File: src/rtl/reu_dma_seq.sv
// REU DMA sequencer: owns the C64 bus via DMA and moves bytes between the C64 bus and
// the SDRAM controller, returning per-byte advance strobes and end/fault events.
module reu_dma_seq #(
    parameter int unsigned START_WAIT = 1
) (
    input  logic       PHI2,
    input  logic       Reset,
    input  logic       Execute,
    input  logic [1:0] XferType,
    input  logic       Length1,
    input  logic       BA,
    input  logic [7:0] CD,
    output logic       DMAn,
    output logic       BusRW,
    output logic       BusDrive,
    output logic [7:0] CDOut,
    output logic       RAMReq,
    output logic       RAMWE,
    output logic [7:0] RAMWrD,
    input  logic [7:0] RAMRdD,
    input  logic       RAMRdy,
    output logic       IncCA,
    output logic       IncREUA,
    output logic       DecLen,
    output logic       XferEnd,
    output logic       SetEndOfBlock,
    output logic       SetVerifyErr,
    output logic       Busy
);

    typedef enum logic [2:0] {
        S_IDLE, S_START, S_C_RD, S_R_RD, S_R_WR, S_C_WR, S_NEXT, S_END
    } state_t;

    typedef enum logic [1:0] {
        X_STASH, X_FETCH, X_SWAP, X_VERIFY
    } xfer_t;

    state_t     r_state;
    xfer_t      r_type;
    logic [2:0] r_wait;
    logic [7:0] r_cbyte;
    logic [7:0] r_rbyte;
    logic       r_vmis;
    state_t     w_first;

    always_comb begin
        w_first = (r_type == X_FETCH) ? S_R_RD : S_C_RD;
    end

    always_ff @(negedge PHI2) begin
        if (Reset) begin
            r_state <= S_IDLE;
            r_type  <= X_STASH;
            r_wait  <= '0;
            r_cbyte <= '0;
            r_rbyte <= '0;
            r_vmis  <= 1'b0;
        end else begin
            case (r_state)
                S_IDLE: begin
                    if (Execute) begin
                        r_type  <= xfer_t'(XferType);
                        r_wait  <= '0;
                        r_vmis  <= 1'b0;
                        r_state <= S_START;
                    end
                end
                S_START: begin
                    if (r_wait == 3'(START_WAIT - 1)) r_state <= w_first;
                    else                              r_wait  <= r_wait + 3'd1;
                end
                S_C_RD: begin
                    if (BA) begin
                        r_cbyte <= CD;
                        r_state <= (r_type == X_STASH) ? S_R_WR : S_R_RD;
                    end
                end
                S_R_RD: begin
                    if (RAMRdy) begin
                        r_rbyte <= RAMRdD;
                        // compare against the fresh SDRAM byte; held until NEXT decides
                        r_vmis  <= (r_type == X_VERIFY) && (r_cbyte != RAMRdD);
                        case (r_type)
                            X_FETCH: r_state <= S_C_WR;
                            X_SWAP:  r_state <= S_R_WR;
                            default: r_state <= S_NEXT;
                        endcase
                    end
                end
                S_R_WR: begin
                    if (RAMRdy) r_state <= (r_type == X_SWAP) ? S_C_WR : S_NEXT;
                end
                S_C_WR: begin
                    if (BA) r_state <= S_NEXT;
                end
                S_NEXT: begin
                    if (Length1 || r_vmis) r_state <= S_END;
                    else                   r_state <= w_first;
                end
                S_END:   r_state <= S_IDLE;
                default: r_state <= S_IDLE;
            endcase
        end
    end

    // Bus drive follows BA within the C_WR cycle so a VIC stall never sees a write.
    always_comb begin
        DMAn          = (r_state == S_IDLE);
        Busy          = (r_state != S_IDLE);
        BusDrive      = (r_state == S_C_WR) && BA;
        BusRW         = !BusDrive;
        CDOut         = r_rbyte;
        RAMReq        = (r_state == S_R_RD) || (r_state == S_R_WR);
        RAMWE         = (r_state == S_R_WR);
        RAMWrD        = r_cbyte;
        IncCA         = (r_state == S_NEXT);
        IncREUA       = (r_state == S_NEXT);
        DecLen        = (r_state == S_NEXT);
        SetEndOfBlock = (r_state == S_NEXT) && Length1;
        SetVerifyErr  = (r_state == S_NEXT) && r_vmis;
        XferEnd       = (r_state == S_NEXT) && (Length1 || r_vmis);
    end

endmodule

File: config.mk
export PLATFORM = asap7
export DESIGN_NAME = reu_dma_seq
export DESIGN_NICKNAME = d
export VERILOG_FILES = /design/src/rtl/reu_dma_seq.sv
export SDC_FILE = /design/constraint.sdc
export NUM_CORES = 1
export LEC_CHECK = 0
export BUFFER_PORTS_ARGS = -buffer_cell BUFx2_ASAP7_75t_R
export CORE_MARGIN = 1.5
export CORE_UTILIZATION = 52
export CORNER = BC
export DETAILED_ROUTE_END_ITERATION = 7
export PLACE_DENSITY = 0.81
export SLEW_MARGIN = 20
export SYNTH_ARGS = -nofsm -noshare
export SYNTH_HDL_FRONTEND = slang
export SYNTH_SLANG_ARGS = --single-unit
File: constraint.sdc
# times in ps, capacitances in fF
create_clock -name PHI2 -period 229 [get_ports PHI2]
set_clock_uncertainty 5 [all_clocks]
set_input_delay 68.7 -clock PHI2 [delete_from_list [all_inputs] [get_ports PHI2]]
set_output_delay 68.7 -clock PHI2 [all_outputs]
set_load 0.5 [all_outputs]
==> reports/qor.yml, run 1 <==
power_and_ir_drop:
  ir_drop_mv: 11.5
  power.density_nw_per_um2: 26400
  total_power_w: 0.000887
  cellLeakagePower_nw: 27.6
layout:
  multi_input_area_um2: 12.3
  nFillCells: 150
  final_layout_size_suffix_gt1_share_pct: 66.0
  nNetsFinal: 290
  diodes: 0
  layoutNonFillerInstCount: 311
  finalInstanceArea_um2: 33.6
  ff_latch_area_um2: 7.32
  area_growth_pct: 57.9
clock_tree:
  insertion_delay_ps: 38
  cts.sinks: 25
  cts_hold_buf: 0
  htree_num_levels: 1
  clk_pin_slew_ps: 31
  clockRootBuffer: "BUFx2"
  cts_tree: "built"
  cts.path.max_buffers: 2
  numCtsBuffers: 3
detailed_routing:
  drt_first_pass_iters: 3
  viasPerCell: 6.50
  via_count: 2022
  drt_iter0_markers: 29
  ant_nets: 0
  drc: 0
  wl_um: 639
  avgRoutedWirePerCell_um: 2.05
synthesis:
  yosys_most_used_dff: "DFFLQNx1"
  synth_cell_type_count: 29
  ys_seq_area_share_pct: 34.3
  syn_area_per_cell_um2: 0.122
  synthTopCellsByCount: "26 x INVx1, 25 x DFFLQNx1, 24 x OA211x2"
  syn_inst: 174
  yosysWarnings: 1
  synth-seq-cells: 25
  synth.top_cell.area_share_pct: 34.3
  syn-num-nets: 198
  async_flop_share_pct: 0
  yosysMostFrequentCell: "INVx1"
  yosysTopAreaCell: "DFFLQNx1"
  netlist_area_um2: 21.3
  synth_area_leaders: "DFFLQNx1 34%, OA211x2 13%, XNOR2x2 6.8%, NAND2x1 6.2%, AO21x1 5.3%"
critical_path:
  start_kind: "flip-flop"
  worstReg2RegStart: "r_state[1]$_SDFFE_NP0P_"
  rr_worst_depth: 9
  arrival_ps: 278
  crit_fanout: 3
  critPathKind: "reg2out"
  rrSetupSlack_ps: -13
  rr_endpoint: "r_state[2]$_SDFFE_NP0P_"
  required_ps: 155
  crit_path_end_kind: "output port"
min_path:
  hp-class: "reg2reg"
  min_delay_path_depth: 2
  holdPathEnd: "r_wait[1]$_SDFFE_NP0P_"
  worstHoldStart: "r_wait[1]$_SDFFE_NP0P_"
die:
  die_width_um: 9.39
  core_area_um2: 39.6
  die_area_um2: 88.2
  io_pins: 52
  dieHeight_um: 9.39
  row_count: 23
  start_util_pct: 53.7
global_route:
  grt.overflow.total: 0
  grt_pass1_wl_um: 923
  grt_max_degree: 23
  grt_pass1_vias: 1930
  track_usage_pct: 8.18
place:
  dpl-instance-area_um2: 28.4
  pre_cts_ws_ps: -94.1
  io_buffers: 51
  hpwl_um: 432
  place.gp.congestion: 0.539
  dp.cells: 291
run_status:
  status: "complete, but fails checks"
  violations: "setup timing"
timing:
  rsz0062_at_grt: "yes"
  tightest_slew_ps: 42.6
  maxSlewViolCount: 0
  hold_viol: 0
  whs_ps: 56.4
  layout_setup_ws_ps: -122
  setup_violations: 50
  relSlewSlack_pct: 86.7
run:
  maxCapViolations: 0
[metal layers]
layer / vias up / track usage (%) / routed length, um
M1: 767 / - / -
M4: 39 / 2.82 / 64
M6: 0 / 0 / 0
M2: 1067 / 15.1 / 200
M5: 0 / 2.49 / 33
M7: - / 0 / 0
M3: 149 / 18.8 / 341
[layout by cell type (no fill, tap or decap), types with 3 or more instances in the layout]
master,count
BUFx12f,5
OR3x1,3
NOR2x1,4
OR4x1,3
BUFx3,55
AND3x4,3
INVx3,3
OR3x4,3
AO21x1,13
NAND2x2,3
AND2x4,4
BUFx2,20
NAND2x1,13
AND3x1,3
DFFLQNx1,23
BUFx6f,21
XNOR2x2,9
OR2x2,3
INVx1,22
AND2x2,3
OA211x2,24
OA21x2,7
[flip-flops by register name, summed over array words and instances, names as in the netlist]
name	cells
r_state	3
r_wait	3
CDOut	8
RAMWrD	8
r_vmis	1
r_type	2
[through the flow]
stage | TNS (ps) | util, %
2_1_floorplan | -1854 | -
3_3_place_gp | -2669 | 71.8
3_5_place_dp | -2702 | 71.8
4_1_cts | -2846 | 80.5
5_1_grt | -3044 | 84.8
6_report | -2924 | 84.8
[layout make-up]
class / instances / area share (%)
Clock buffer: 4 / 1.95
Timing Repair Buffer: 99 / 31.4
Inverter: 28 / 4.17
Multi-Input combinational cell: 109 / 36.7
Sequential cell: 25 / 21.8
Tap cell: 46 / 4.00
[power by group]
part,switching [W],internal [W],total [W]
Sequential,0.0000253,0.000216,0.000241
Clock,0.0000572,0.0000764,0.000134
Combinational,0.000202,0.000310,0.000512
[cells by family (layout without fill, tap and decap cells)]
kind of cell,after synthesis,after routing,synth area share (%)
xor gates and xnor gates,9,9,6.79
AOI/OAI and AO/OA,51,51,26.0
and+or+nand+nor,49,49,21.9
DFF,25,25,34.3
buffers and inverters,40,131,11.0
[timing repair]
item,in CTS,in global routing
gates cloned,1,0
setup buffers,7,8
endpoints found under the setup margin,52,53
resized for setup,69,20
pin swaps,23,16
[worst max-delay path by stage]
| stage | from | endpoint | slack [ps] | cells past startpoint |
|---|---|---|---|---|
| global placement | RAMRdD[0] | r_vmis$_SDFFE_NP0P_ | -91 | 6 |
| CTS | r_state[1]$_SDFFE_NP0P_ | BusRW | -119 | 5 |
| floorplan | r_state[2]$_SDFFE_NP0P_ | RAMReq | -78 | 4 |
| finish | r_state[1]$_SDFFE_NP0P_ | BusRW | -122 | 5 |
| detailed placement | RAMRdD[0] | r_vmis$_SDFFE_NP0P_ | -94 | 6 |
| global route | r_state[1]$_SDFFE_NP0P_ | BusRW | -125 | 5 |
[worst max-delay path: stages (launching register included)]
cell and delay (ps):
DFFLQNx1 54, BUFx3 21, AND2x4 14, AND3x4 19
INVx2 5, BUFx3 11
Note: power is estimated with default switching activity, not from simulation.
==> run 2, diff against run 1 <==
CORE_ASPECT_RATIO = 1.4   (was default)
CORE_UTILIZATION = 30   (was 52)
PLACE_DENSITY = default   (was 0.81)
==> run 2 against run 1 <==
Net effect:
- the flow still finishes with violations (setup timing)
- sequential cell count unchanged
- sequential power about the same
- design area down 3.5%
- critical path type unchanged
==> reports/qor.yml, run 2 (synthesis gave the netlist of run 1 again) <==
layout:
  diodes: 0
  final_common_cell: "BUFx3"
  layoutNonFillerInstCount: 333
  final_layout_size_suffix_gt1_share_pct: 65.1
  area_growth_pct: 52.3
  layout_common_cells: "60 x BUFx3, 26 x BUFx2, 24 x OA211x2, 23 x INVx1, 22 x DFFLQNx1"
  nNetsFinal: 286
  nFillCells: 375
timing:
  tightest_slew_ps: 39.5
  rsz0062_at_grt: "yes"
  relSlewSlack_pct: 87.7
  maxSlewViolCount: 0
  setup_violations: 46
  layout_setup_ws_ps: -116
  hold_viol: 0
global_route:
  grt_pass1_vias: 1694
  grt.overflow.total: 0
  grt_pass1_wl_um: 787
  track_usage_pct: 4.76
  grt_max_degree: 23
power_and_ir_drop:
  ir_drop_mv: 4.36
  cellLeakagePower_nw: 25.3
  power.density_nw_per_um2: 24700
  total_power_w: 0.000799
critical_path:
  slowest_stage: "DFFLQNx2"
  critPathKind: "reg2out"
  rrSetupSlack_ps: 13
  cp_cell_sequence: "INVx3 -> AND3x4 -> OA21x2 -> BUFx3"
  crit_fanout: 4
  arrival_ps: 272
  critPathMaxStageDelay_ps: 58
  crit_path_end_kind: "output port"
  required_ps: 155
  start_kind: "flip-flop"
detailed_routing:
  wl_m4_um: 31
  drt_iter0_markers: 31
  via_count: 1766
  ant_nets: 0
  m2Wirelength_um: 188
  viasPerCell: 5.30
  wl_um: 507
  drc: 0
  drt_first_pass_iters: 2
  wl_m3_um: 253
  avgRoutedWirePerCell_um: 1.52
  top_layer: "M5"
clock_tree:
  cts_hold_buf: 0
  clockRootBuffer: "BUFx2"
  cts.path.max_buffers: 2
  cts_tree: "built"
  cts.sinks: 25
  htree_num_levels: 1
  clk_pin_slew_ps: 27
  numCtsBuffers: 3
  insertion_delay_ps: 38
place:
  dp.cells: 316
  io_buffers: 51
  place.gp.congestion: 0.497
  hpwl_um: 394
run_status:
  status: "complete, but fails checks"
  violations: "setup timing"
die:
  start_util_pct: 30.9
  row_count: 36
  die_width_um: 10.1
  dieHeight_um: 13.0
  core_area_um2: 68.8
  die_area_um2: 131
  io_pins: 52
run:
  maxCapViolations: 0
min_path:
  hp-class: "reg2reg"
[run 2: through the flow]
step	utilization [%]	setup slack, ps	TNS, ps	area (um2)	hold slack [ps]
3_3_place_gp	42.2	-92.3	-2666	29.0	55.3
2_1_floorplan	-	-78.4	-1854	21.8	53.6
6_report	47.1	-116	-2771	32.4	54.1
5_1_grt	47.1	-122	-2926	32.4	57.6
3_5_place_dp	42.2	-92.9	-2674	29.0	55.9
4_1_cts	46.4	-118	-2806	31.9	54.4
[run 2: final cells by class]
cell class	instances	area (um2)	area share, %
multi-input cells	109	12.0	37.0
repair buffers	95	9.14	28.2
flip-flops and latches	25	7.33	22.6
well taps	72	2.10	6.48
inverters	28	1.39	4.28
clock buffers	4	0.452	1.40
[run 2: power breakdown]
group / leakage (nW) / internal, W / switching, W
logic: 20.7 / 0.000280 / 0.000176
clock network: 0.359 / 0.0000477 / 0.0000523
registers: 4.22 / 0.000217 / 0.0000259
[run 2: path summary, 6_finish.rpt]
path                                              start                       to  depth (start not counted)
worst max-delay path            r_state[1]$_SDFFE_NP0P_                  XferEnd                          4
worst min-delay path             r_wait[1]$_SDFFE_NP0P_   r_wait[1]$_SDFFE_NP0P_                          2
worst max register to register  r_state[2]$_SDFFE_NP0P_  r_state[2]$_SDFFE_NP0P_                          7
worst min register to register   r_wait[1]$_SDFFE_NP0P_   r_wait[1]$_SDFFE_NP0P_                          2
[run 2: metal layers]
layer  track usage [%]  up-vias
M4                1.19       32
M1                   -      759
M3                9.93       73
M6                   0        0
M2                9.40      902
M7                   0        -
M5                2.64        0
[run 2: worst max-delay path: cells and delay by family (launching register included)]
family,cells,cell delay [ps]
compound gates,1,18
flops,1,58
simple gates,1,22
buf+inv,2,22
[run 2: repair_timing]
action / in CTS / in global routing
pin swaps: 18 / 10
endpoints found under the setup margin: 50 / 47
cloned: 1 / 0
setup buffers: 9 / 3
resized for setup: 53 / 7
hold endpoints to repair: 0 / 0
